$ cat src/rtl/link_failover_ctrl.sv
// Redundant GMII link failover: forwards link A or B downstream and switches only
// at a frame boundary, with abort framing on link loss and a post-switch holdoff.
module link_failover_ctrl #(
    parameter int IFG_MIN   = 12,
    parameter int HOLDOFF   = 1000,
    parameter bit PREFERRED = 1'b0
) (
    input  logic       clk,
    input  logic       rst,
    input  logic [7:0] a_data,
    input  logic       a_dv,
    input  logic       a_er,
    input  logic [7:0] b_data,
    input  logic       b_dv,
    input  logic       b_er,
    input  logic       link_a_ok,
    input  logic       link_b_ok,
    input  logic       manual_req,
    output logic [7:0] down_data,
    output logic       down_dv,
    output logic       down_er,
    output logic       sel,
    output logic       trigger,
    output logic       busy
);

    typedef enum logic [1:0] {
        ST_ACTIVE  = 2'd0,
        ST_PENDING = 2'd1,
        ST_CUT     = 2'd2,
        ST_HOLDOFF = 2'd3
    } state_t;

    localparam logic [7:0]  IFG_LIM   = 8'(IFG_MIN);
    localparam logic [19:0] HOLD_LOAD = 20'(HOLDOFF);

    state_t      state;
    logic [7:0]  idle_cnt;
    logic [19:0] hold_cnt;
    logic        man_latch;
    logic        abort_q;

    logic        cur_ok;
    logic        oth_ok;
    logic        oth_dv;
    logic [7:0]  in_data;
    logic        in_dv;
    logic        in_er;
    logic [7:0]  idle_next;
    logic        want_switch;
    logic        cut_go;
    logic        abort;
    logic        man_clr;

    always_comb begin
        cur_ok  = sel ? link_b_ok : link_a_ok;
        oth_ok  = sel ? link_a_ok : link_b_ok;
        oth_dv  = sel ? a_dv : b_dv;
        in_data = sel ? b_data : a_data;
        in_dv   = sel ? b_dv : a_dv;
        in_er   = sel ? b_er : a_er;

        // idle_next already includes the cycle now on down_*, so the cut decision
        // fires on the edge that completes IFG_MIN idle output cycles.
        if (down_dv || down_er) begin
            idle_next = 8'd0;
        end else if (idle_cnt == 8'hFF) begin
            idle_next = 8'hFF;
        end else begin
            idle_next = idle_cnt + 8'd1;
        end

        want_switch = oth_ok && (!cur_ok || man_latch);
        cut_go      = (state == ST_PENDING) && want_switch &&
                      (idle_next >= IFG_LIM) && !oth_dv;
        abort       = !cur_ok && down_dv && !abort_q;
        man_clr     = cut_go ||
                      (!oth_ok && ((state == ST_ACTIVE) || (state == ST_PENDING)));
    end

    // Datapath: one-cycle forwarding; the decision edge is forced idle so no stray
    // byte of the old link leaks out just before the switch.
    always_ff @(posedge clk or posedge rst) begin
        if (rst) begin
            down_data <= 8'd0;
            down_dv   <= 1'b0;
            down_er   <= 1'b0;
            abort_q   <= 1'b0;
            idle_cnt  <= 8'd0;
        end else begin
            abort_q  <= abort;
            idle_cnt <= idle_next;
            if (!cur_ok || cut_go) begin
                down_data <= 8'd0;
                down_dv   <= abort;
                down_er   <= abort;
            end else begin
                down_data <= in_data;
                down_dv   <= in_dv;
                down_er   <= in_er;
            end
        end
    end

    // Control FSM; sel/trigger/holdoff load all happen on the PENDING->CUT edge.
    always_ff @(posedge clk or posedge rst) begin
        if (rst) begin
            state     <= ST_ACTIVE;
            sel       <= PREFERRED;
            trigger   <= 1'b0;
            busy      <= 1'b0;
            hold_cnt  <= 20'd0;
            man_latch <= 1'b0;
        end else begin
            trigger   <= 1'b0;
            busy      <= (state != ST_ACTIVE);
            man_latch <= manual_req || (man_latch && !man_clr);
            case (state)
                ST_ACTIVE: begin
                    if (want_switch) begin
                        state <= ST_PENDING;
                    end
                end
                ST_PENDING: begin
                    if (!want_switch) begin
                        state <= ST_ACTIVE;
                    end else if (cut_go) begin
                        state    <= ST_CUT;
                        sel      <= ~sel;
                        trigger  <= 1'b1;
                        hold_cnt <= HOLD_LOAD;
                    end
                end
                ST_CUT: begin
                    state <= ST_HOLDOFF;
                    if (hold_cnt != 20'd0) begin
                        hold_cnt <= hold_cnt - 20'd1;
                    end
                end
                ST_HOLDOFF: begin
                    if (hold_cnt == 20'd0) begin
                        state <= ST_ACTIVE;
                    end else begin
                        hold_cnt <= hold_cnt - 20'd1;
                    end
                end
                default: state <= ST_ACTIVE;
            endcase
        end
    end

endmodule
$ cat config.mk
export PLATFORM = asap7
export DESIGN_NAME = link_failover_ctrl
export DESIGN_NICKNAME = d
export VERILOG_FILES = /design/src/rtl/link_failover_ctrl.sv
export SDC_FILE = /design/constraint.sdc
export NUM_CORES = 1
export LEC_CHECK = 0
export ABC_AREA = 1
export BUFFER_PORTS_ARGS = -buffer_cell BUFx2_ASAP7_75t_R
export CAP_MARGIN = 10
export CORE_ASPECT_RATIO = 0.8
export CORE_MARGIN = 1
export CORE_UTILIZATION = 50
export CORNER = WC
export CTS_BUF_LIST = BUFx16f_ASAP7_75t_R
export CTS_CLUSTER_DIAMETER = 20
export CTS_CLUSTER_SIZE = 10
export DETAILED_ROUTE_END_ITERATION = 8
export PLACE_DENSITY = 0.7
export SLEW_MARGIN = 10
export SYNTH_ARGS = -nofsm -noshare
export SYNTH_HDL_FRONTEND = slang
export SYNTH_SLANG_ARGS = --single-unit
$ cat constraint.sdc
# times in ps, capacitances in fF
create_clock -name clk -period 940 [get_ports clk]
set_clock_uncertainty 5 [all_clocks]
set_input_delay 188 -clock clk [delete_from_list [all_inputs] [get_ports clk]]
set_output_delay 188 -clock clk [all_outputs]
set_load 5 [all_outputs]
==> results of run 1 <==
routing by layer:
layer | GRT usage, % | up-vias | share of wire [%]
M7 | 0 | - | 0
M6 | 0 | 0 | 0
M5 | 2.58 | 0 | 3.9
M4 | 2.52 | 24 | 8.3
M3 | 13.5 | 124 | 48
M2 | 15.7 | 1434 | 39
M1 | - | 1021 | -
synthesized netlist by cell type (4+ instances only):
cell / number / share of area (%)
AO21x1: 30 / 6.6
DFFASRHQNx1: 45 / 43
NAND2x1: 29 / 6.4
AND2x2: 26 / 5.7
NOR2x2: 8 / 2.9
INVx1: 46 / 5.1
NOR2x1: 15 / 3.3
AND3x1: 9 / 2.0
AOI21x1: 11 / 3.2
BUFx2: 4 / 0.74
OA21x2: 11 / 2.8
OAI21x1: 25 / 7.4
logic make-up (layout without fill, tap and decap cells):
| logic type | after synthesis | in the layout | share of synthesized area (%) |
|---|---|---|---|
| AND/OR/NAND/NOR | 100 | 100 | 26.6 |
| XOR/XNOR | 6 | 6 | 2.43 |
| other | 1 | 45 | 0.110 |
| flip-flops | 45 | 45 | 43.0 |
| AO/OA/AOI/OAI | 81 | 81 | 21.6 |
| buffers and inverters | 51 | 92 | 6.18 |
layout by cell type, fill, tap and decap left out:
master / n
INVx2: 2
NAND3x1: 2
AND3x1: 9
NOR2x1: 15
OAI21x1: 25
OA21x2: 11
BUFx2: 38
NOR2x2: 8
XOR2x2: 3
INVx3: 1
AOI21x1: 11
BUFx16f: 5
NAND2x2: 2
INVx1: 46
NOR3x1: 2
NOR3x2: 2
XNOR2x2: 3
OR3x1: 1
AO21x1: 30
TIEHIx1: 45
NAND2x1: 29
AND2x2: 26
NAND3x2: 2
AOI211x1: 1
DFFASRHQNx1: 45
OAI22x1: 3
AND2x4: 2
how the worst min path moves through the flow:
stage,from,endpoint,slack (ps),depth (start not counted)
finish,hold_cnt[17],hold_cnt[17],77,1
global route,hold_cnt[17],hold_cnt[17],82,1
CTS,hold_cnt[17],hold_cnt[17],78,1
floorplan,hold_cnt[17],hold_cnt[17],74,1
detailed placement,hold_cnt[17],hold_cnt[17],78,1
global placement,hold_cnt[17],hold_cnt[17],78,1
registers in the layout, indices dropped and copies added (netlist names), 2 cells and up:
signal,count
down_data,8
hold_cnt,20
idle_cnt,8
state,2
per-stage QoR:
stage / cells / power (mW) / hold slack [ps]
after floorplan: 328 / 0.0426 / 74.1
after global placement: 419 / 0.0452 / 77.8
final: 427 / 0.0913 / 77.4
after global routing: 427 / 0.0935 / 81.6
after CTS: 427 / 0.0918 / 78.1
after detailed placement: 419 / 0.0453 / 78.0
power breakdown:
group          switching, mW  leakage (nW)  internal [mW]  total [mW]
clock                 0.0172          37.5         0.0294      0.0466
sequential           0.00103           109         0.0333      0.0345
combinational        0.00555           357        0.00427      0.0102
total                 0.0238           503         0.0670      0.0913
worst max-delay path, stage by stage, from the launching register on:
cell and delay, ps:
DFFASRHQNx1 144, INVx1 107, AO21x1 54, OA21x2 39, AND3x1 56, NAND2x1 35, OAI21x1 124, NAND2x1 42
OAI21x1 20
area by class of cell:
class                   count  area share (%)
multi-input cells         187            42.4
inverters                  46            4.28
flip-flops and latches     45            36.0
clock buffers               5            3.39
well taps                  58            3.57
tie cells                  45            4.16
clock inverters             3           0.369
repair buffers             38            5.85
==> metrics.yaml, run 1 <==
run_status:
  status: "finished clean"
critical_path:
  rr_startpoint: "sel"
  critical_path.endpoint: "hold_cnt[4]"
  crit_required_ps: 953
  r2r_end: "hold_cnt[4]"
  reg2reg_slack_ps: 273
  cp-end-kind: "register"
  reg2reg_depth: 8
  crit_type: "reg -> reg"
  cp_max_fo: 16
  startpoint: "sel"
  arrival_ps: 680
  start_kind: "register"
floorplan:
  rows: 29
  fp.dieArea_um2: 119
  coreArea_um2: 77.4
  die_width_um: 12.0
  chipHeight_um: 9.96
  start_util_pct: 51.2
  ioPinCount: 38
job:
  cap_violations: 0
drt:
  m3_wirelength_um: 308
  wl_per_cell_um: 1.49
  wl_m2_um: 249
  dr_wl_m4_um: 53
  via_per_inst: 6.10
  routed_wl_um: 636
  detail-route-antenna-nets: 0
  drtPass1Iterations: 2
  drtIter0Drc: 41
  num_vias: 2603
  drc: 0
finish:
  num_antenna_cells: 0
  fillCellCount: 436
  drive_gt1_share_pct: 28.5
  fin_area_um2: 47.4
  utilization_pct: 61.2
  multi_input_area_um2: 20.1
  syn2layout_area_growth_pct: 19.5
  seq_area_um2: 17.1
  nNetsFinal: 393
cts:
  cts_made_buffers: 5
  clkTransAtPathRegs_ps: 16
  cts_buffer_depth: 2
  cts_hold_buf: 0
  cts.sinks: 45
  clock_latency_ps: 56
  post-cts-setup-buffer-count: 0
  cts_tree: "built"
  htreeDepth: 2
  cts_root_buf: "BUFx16f"
  cts_resized: 0
sta:
  tns_ps: 0
  min_period_ps: 667
  worst_slack_ps: 273
  tightest_slew_ps: 253
  slew_violations: 0
  finalSetupViolCount: 0
  maxSlewHeadroom_pct: 21.0
  finalHoldViolCount: 0
  fmax_ghz: 1.50
  finalCritPeriodShare_pct: 71.0
  grt_setup_unrepaired: "no"
grt:
  grt_max_degree: 28
  grt_first_pass_wirelength_um: 1080
  overflow: 0
  grt_pass1_vias: 2477
  gr-usage-all-layers_pct: 6.99
logic_synthesis:
  syn_avg_cell_area_um2: 0.140
  synthFlopType: "DFFASRHQNx1"
  ys_warn_count: 1
  async_reset_ff_share_pct: 100
  yosysSeqAreaShare_pct: 43.0
  synth_cell_type_count: 25
  syn_inst: 284
  synth_area_um2: 39.6
  yosys_register_bits: 45
placed_design:
  numPortBuffers: 37
  dp_slack_ps: 270
  globalplace.congestion: 0.532
  hpwl_um: 483
  place_area_um2: 45.6
power:
  vdd_drop_max_v: 0.00116
  p_per_area_mw_per_mm2: 1930
  leakagePower_nw: 503
min_path:
  hp-class: "reg -> reg"
Power figures use the tool's default switching activity.
==> inputs of run 2 (changes only) <==
--- a/config.mk
+++ b/config.mk
@@ -5,7 +5,7 @@
 export SDC_FILE = /design/constraint.sdc
 export NUM_CORES = 1
 export LEC_CHECK = 0
-export ABC_AREA = 1
+export ABC_AREA = 0
 export BUFFER_PORTS_ARGS = -buffer_cell BUFx2_ASAP7_75t_R
 export CAP_MARGIN = 10
 export CORE_ASPECT_RATIO = 0.8
@@ -16,7 +16,7 @@
 export CTS_CLUSTER_DIAMETER = 20
 export CTS_CLUSTER_SIZE = 10
 export DETAILED_ROUTE_END_ITERATION = 8
-export PLACE_DENSITY = 0.7
+export PLACE_DENSITY = 0.73
 export SLEW_MARGIN = 10
 export SYNTH_ARGS = -nofsm -noshare
 export SYNTH_HDL_FRONTEND = slang
==> constraint.sdc (replaced) <==
# times in ps, capacitances in fF
create_clock -name clk -period 540 [get_ports clk]
set_clock_uncertainty 5 [all_clocks]
set_input_delay 108 -clock clk [delete_from_list [all_inputs] [get_ports clk]]
set_output_delay 108 -clock clk [all_outputs]
set_load 5 [all_outputs]
==> metrics.yaml, run 2 <==
critical_path:
  cp_max_fo: 11
  reg2reg_slack_ps: 27
  critical_path_buf_inv_count: 2
  crit_required_ps: 582
  max_stage_delay_ps: 113
  arrival_ps: 555
  startpoint: "sel"
  reg2reg_depth: 7
  crit_path_cell_trace: "BUFx2 -> AO211x2 -> OR4x1 -> OAI21x1 -> BUFx2 -> OAI21x1 -> AO21x2"
  critical_path.endpoint: "hold_cnt[15]"
  crit_type: "reg -> reg"
  path_delay_family: "compound AO/OA/AOI/OAI gates"
  path_depth: 7
  critPathSlowestCell: "DFFASRHQNx1"
  start_kind: "register"
  rr_startpoint: "sel"
  cp-end-kind: "register"
  r2r_end: "hold_cnt[15]"
sta:
  tns_ps: 0
  grt_setup_unrepaired: "no"
  finalCritPeriodShare_pct: 95.1
  maxSlewHeadroom_pct: 42.6
  tightest_slew_ps: 184
  min_period_ps: 513
  slew_violations: 0
  fmax_ghz: 1.95
  finalSetupViolCount: 0
  finalHoldViolCount: 0
logic_synthesis:
  synth_top_area_share_pct: 49.1
  synthMostInstantiatedCell: "DFFASRHQNx1"
  synth_top_cell_by_area: "DFFASRHQNx1"
  async_reset_ff_share_pct: 100
  yosys_register_bits: 45
  synthFlopType: "DFFASRHQNx1"
  yosysSeqAreaShare_pct: 49.1
  syn_inst: 235
  synth_cell_type_count: 30
  syn_avg_cell_area_um2: 0.148
  synth_area_leaders: "DFFASRHQNx1 (49%), AO21x1 (6.8%), AND3x1 (5.3%), OAI21x1 (4.4%), AND2x2 (4.0%)"
  ys_warn_count: 1
  synth_area_um2: 34.7
  synth_top_cells_by_count: "DFFASRHQNx1 (45), AO21x1 (27), INVx1 (27)"
drt:
  drtPass1Iterations: 3
  num_vias: 2383
  drc: 0
  drtIter0Drc: 49
  routed_wl_um: 589
  detail-route-antenna-nets: 0
  via_per_inst: 6.21
  wl_per_cell_um: 1.53
floorplan:
  coreArea_um2: 67.7
  ioPinCount: 38
  start_util_pct: 51.3
  die_width_um: 11.3
  fp.dieArea_um2: 107
  chipHeight_um: 9.45
  rows: 27
cts:
  cts_made_buffers: 5
  htreeDepth: 2
  cts_root_buf: "BUFx16f"
  cts_buffer_depth: 2
  cts_tree: "built"
  post-cts-setup-buffer-count: 0
  cts.sinks: 45
  cts_hold_buf: 0
  cts_resized: 0
  clock_latency_ps: 56
  clkTransAtPathRegs_ps: 17
job:
  cap_violations: 0
grt:
  grt_max_degree: 29
  overflow: 0
  gr-usage-all-layers_pct: 7.24
  grt_first_pass_wirelength_um: 997
  grt_pass1_vias: 2271
run_status:
  status: "finished clean"
finish:
  mostFrequentLayoutCell: "BUFx2"
  layout_common_cells: "BUFx2 (53), DFFASRHQNx1 (45), TIEHIx1 (45)"
  nNetsFinal: 354
  syn2layout_area_growth_pct: 24.0
  fillCellCount: 381
  drive_gt1_share_pct: 31.5
  top_regs: "hold_cnt x20, down_data x8, idle_cnt x8"
  largest-register: "hold_cnt"
  utilization_pct: 63.6
  num_antenna_cells: 0
  largest_reg_flops: 20
power:
  vdd_drop_max_v: 0.00242
  leakagePower_nw: 428
  p_per_area_mw_per_mm2: 4410
min_path:
  hp-class: "in -> reg"
placed_design:
  globalplace.congestion: 0.532
  numPortBuffers: 37
  hpwl_um: 449
-- run 2: changes by cell type in the layout (fill, tap and decap cells not counted), moves of 10 or more --
cell and delta:
NAND2x1 -17, INVx1 -20, OAI21x1 -12, BUFx2 +15, AND2x2 -10, AND3x1 +12
-- run 2: cells by family after synthesis --
family | after synthesis | synth area share (%)
flops | 45 | 49.1
xor+xnor | 5 | 2.31
compound gates | 71 | 22.2
buf+inv | 38 | 6.17
simple gates | 75 | 20.0
other cells | 1 | 0.126
-- run 2: report_power, final --
group          total (mW)  switching (mW)  internal, mW
clock network      0.0817          0.0300        0.0516
logic              0.0360          0.0187        0.0170
registers          0.0722         0.00605        0.0661
total               0.190          0.0547         0.135
-- run 2: worst min-delay path by stage --
stage	start	end	slack, ps	depth (start not counted)
finish	manual_req	man_latch	74	2
global placement	hold_cnt[6]	hold_cnt[6]	81	1
floorplan	hold_cnt[6]	hold_cnt[6]	78	1
CTS	manual_req	man_latch	74	2
detailed placement	hold_cnt[6]	hold_cnt[6]	82	1
global route	manual_req	man_latch	75	2
-- run 2: routing by layer --
metal / vias to the layer above / routed length (um) / GRT usage (%)
M1: 941 / - / -
M3: 113 / 284 / 14.1
M6: 0 / 0 / 0
M4: 26 / 52 / 2.42
M5: 0 / 29 / 2.36
M7: - / 0 / 0
M2: 1303 / 223 / 16.7
-- run 2: area by class of cell --
type / count / area, um2 / area share [%]
tie: 45 / 1.97 / 4.57
sequential: 45 / 17.1 / 39.6
multi-input combinational: 151 / 15.5 / 35.9
clock inverter: 3 / 0.219 / 0.508
inverter: 27 / 1.20 / 2.78
clock buffer: 5 / 1.60 / 3.73
timing repair buffer: 54 / 3.95 / 9.18
tap: 54 / 1.57 / 3.66
-- run 2: per-stage QoR --
stage                     setup slack (ps)  hold slack [ps]  instances  instance area, um2  total power, mW
after floorplan                       36.4             78.2        279                36.6            0.100
after global placement                34.4             81.1        376                41.2            0.109
after detailed placement              23.9             82.2        376                41.2            0.109
after CTS                             26.1             74.4        384                43.0            0.191
after global routing                  12.2             75.2        384                43.0            0.195
final                                 26.7             74.3        384                43.0            0.190
==> inputs of run 3 (changes only) <==
--- a/config.mk
+++ b/config.mk
@@ -8,15 +8,17 @@
 export ABC_AREA = 0
 export BUFFER_PORTS_ARGS = -buffer_cell BUFx2_ASAP7_75t_R
 export CAP_MARGIN = 10
+export CELL_PAD_IN_SITES_DETAIL_PLACEMENT = 1
+export CELL_PAD_IN_SITES_GLOBAL_PLACEMENT = 1
 export CORE_ASPECT_RATIO = 0.8
 export CORE_MARGIN = 1
-export CORE_UTILIZATION = 50
+export CORE_UTILIZATION = 42
 export CORNER = WC
 export CTS_BUF_LIST = BUFx16f_ASAP7_75t_R
 export CTS_CLUSTER_DIAMETER = 20
 export CTS_CLUSTER_SIZE = 10
 export DETAILED_ROUTE_END_ITERATION = 8
-export PLACE_DENSITY = 0.73
+export PLACE_DENSITY = 0.76
 export SLEW_MARGIN = 10
 export SYNTH_ARGS = -nofsm -noshare
 export SYNTH_HDL_FRONTEND = slang
==> metrics.yaml, run 3 (same netlist as run 2, synthesis figures left out) <==
run_status:
  status: "finished clean"
finish:
  drive_gt1_share_pct: 30.5
  largest_reg_flops: 20
  top_regs: "hold_cnt x20, down_data x8, idle_cnt x8"
  nNetsFinal: 349
  num_antenna_cells: 0
  largest-register: "hold_cnt"
  fillCellCount: 556
  syn2layout_area_growth_pct: 23.5
  mostFrequentLayoutCell: "BUFx2"
  layout_common_cells: "BUFx2 (46), DFFASRHQNx1 (45), TIEHIx1 (45)"
  stdcell_count: 383
sta:
  min_period_ps: 507
  finalCritPeriodShare_pct: 93.9
  grt_setup_unrepaired: "no"
  finalSetupViolCount: 0
  tns_ps: 0
  tightest_slew_ps: 209
  holdWs_ps: 75.4
  slew_violations: 0
  finalHoldViolCount: 0
  maxSlewHeadroom_pct: 34.6
  fmax_ghz: 1.97
  worst_slack_ps: 33.1
floorplan:
  die_width_um: 12.2
  start_util_pct: 43.9
  fp.dieArea_um2: 123
  chipHeight_um: 10.1
  coreArea_um2: 79.1
  rows: 29
  ioPinCount: 38
critical_path:
  max_stage_delay_ps: 107
  arrival_ps: 525
  crit_path_cell_trace: "AND5x2 -> AND4x1 -> AO21x2 -> OAI21x1 -> BUFx3 -> OA211x2 -> AOI21x1"
  cp-end-kind: "register"
  critPathSlowestCell: "DFFASRHQNx1"
  crit_type: "reg -> reg"
  cp_max_fo: 17
  start_kind: "register"
  crit_required_ps: 559
drt:
  m3_wirelength_um: 319
  wl_m2_um: 268
  drtPass1Iterations: 4
  top_layer_used: "M5"
  via_per_inst: 6.40
  drtIter0Drc: 38
  detail-route-antenna-nets: 0
  drc: 0
  routed_wl_um: 666
  num_vias: 2451
  dr_wl_m4_um: 53
  wl_per_cell_um: 1.74
cts:
  htreeDepth: 2
  cts_tree: "built"
  cts_resized: 0
  cts_hold_buf: 0
  clock_latency_ps: 57
  cts_made_buffers: 5
  cts_buffer_depth: 2
  cts_root_buf: "BUFx16f"
  post-cts-setup-buffer-count: 0
  cts.sinks: 45
  clkTransAtPathRegs_ps: 16
placed_design:
  numPortBuffers: 37
  globalplace.congestion: 0.517
  hpwl_um: 493
  dp_slack_ps: 34.3
  dp_cells: 375
power:
  p_sw_mw: 0.0571
  p_per_area_mw_per_mm2: 4490
  vdd_drop_max_v: 0.00200
  pwr-share-seq_pct: 37.7
  swShare_pct: 29.7
  leakagePower_nw: 423
  p_int_mw: 0.135
  combPwrFrac_pct: 18.4
  clkPwrFrac_pct: 43.9
job:
  cap_violations: 0
min_path:
  hp-class: "in -> reg"
grt:
  overflow: 0
  grt_max_degree: 32
  grt_pass1_vias: 2424
  gr-usage-all-layers_pct: 6.95
  grt_first_pass_wirelength_um: 1090
run 3: critical path: cells and delay by family (launching register included):
family,cells,cell delay [ps]
buffers and inverters,1,59
flip-flops,1,107
AO/OA/AOI/OAI,4,170
AND/OR/NAND/NOR,2,130
run 3: per-stage QoR:
stage | util, % | area, um2 | power, mW
floorplan | - | 36.6 | 0.100
global placement | 51.9 | 41.0 | 0.108
detailed placement | 51.9 | 41.0 | 0.109
CTS | 54.2 | 42.9 | 0.194
global route | 54.2 | 42.9 | 0.198
finish | 54.2 | 42.9 | 0.192
run 3: area by class of cell:
class / instances / area (um2) / area share, %
flip-flops and latches: 45 / 17.1 / 39.8
multi-input cells: 151 / 15.5 / 36.1
repair buffers: 49 / 3.62 / 8.44
tie cells: 45 / 1.97 / 4.59
well taps: 58 / 1.69 / 3.95
clock buffers: 5 / 1.60 / 3.74
inverters: 27 / 1.20 / 2.79
clock inverters: 3 / 0.262 / 0.612
run 3: worst paths after layout:
kind                                 to  depth (start not counted)  slack (ps)         start
min reg2reg                hold_cnt[18]                          1          86  hold_cnt[19]
min                           man_latch                          2          75    manual_req
max reg2reg                 hold_cnt[1]                          7          33   hold_cnt[3]
max in group asynchronous   hold_cnt[7]                          3         293           rst
min in group asynchronous  hold_cnt[12]                          2         100           rst
max                         hold_cnt[1]                          7          33   hold_cnt[3]
run 3: per-layer routing:
layer	vias up	track usage [%]
M3	110	13.8
M7	-	0
M5	0	2.40
M1	931	-
M4	27	2.33
M2	1383	15.5
M6	0	0
run 3: power groups by stage:
stage / combinational (mW) / clock (mW) / sequential [mW]
3_3_place_gp: 0.0350 / 0 / 0.0734
4_1_cts: 0.0356 / 0.0854 / 0.0726
6_report: 0.0354 / 0.0843 / 0.0726
3_5_place_dp: 0.0354 / 0 / 0.0735
5_1_grt: 0.0374 / 0.0872 / 0.0731
2_1_floorplan: 0.0264 / 0 / 0.0736
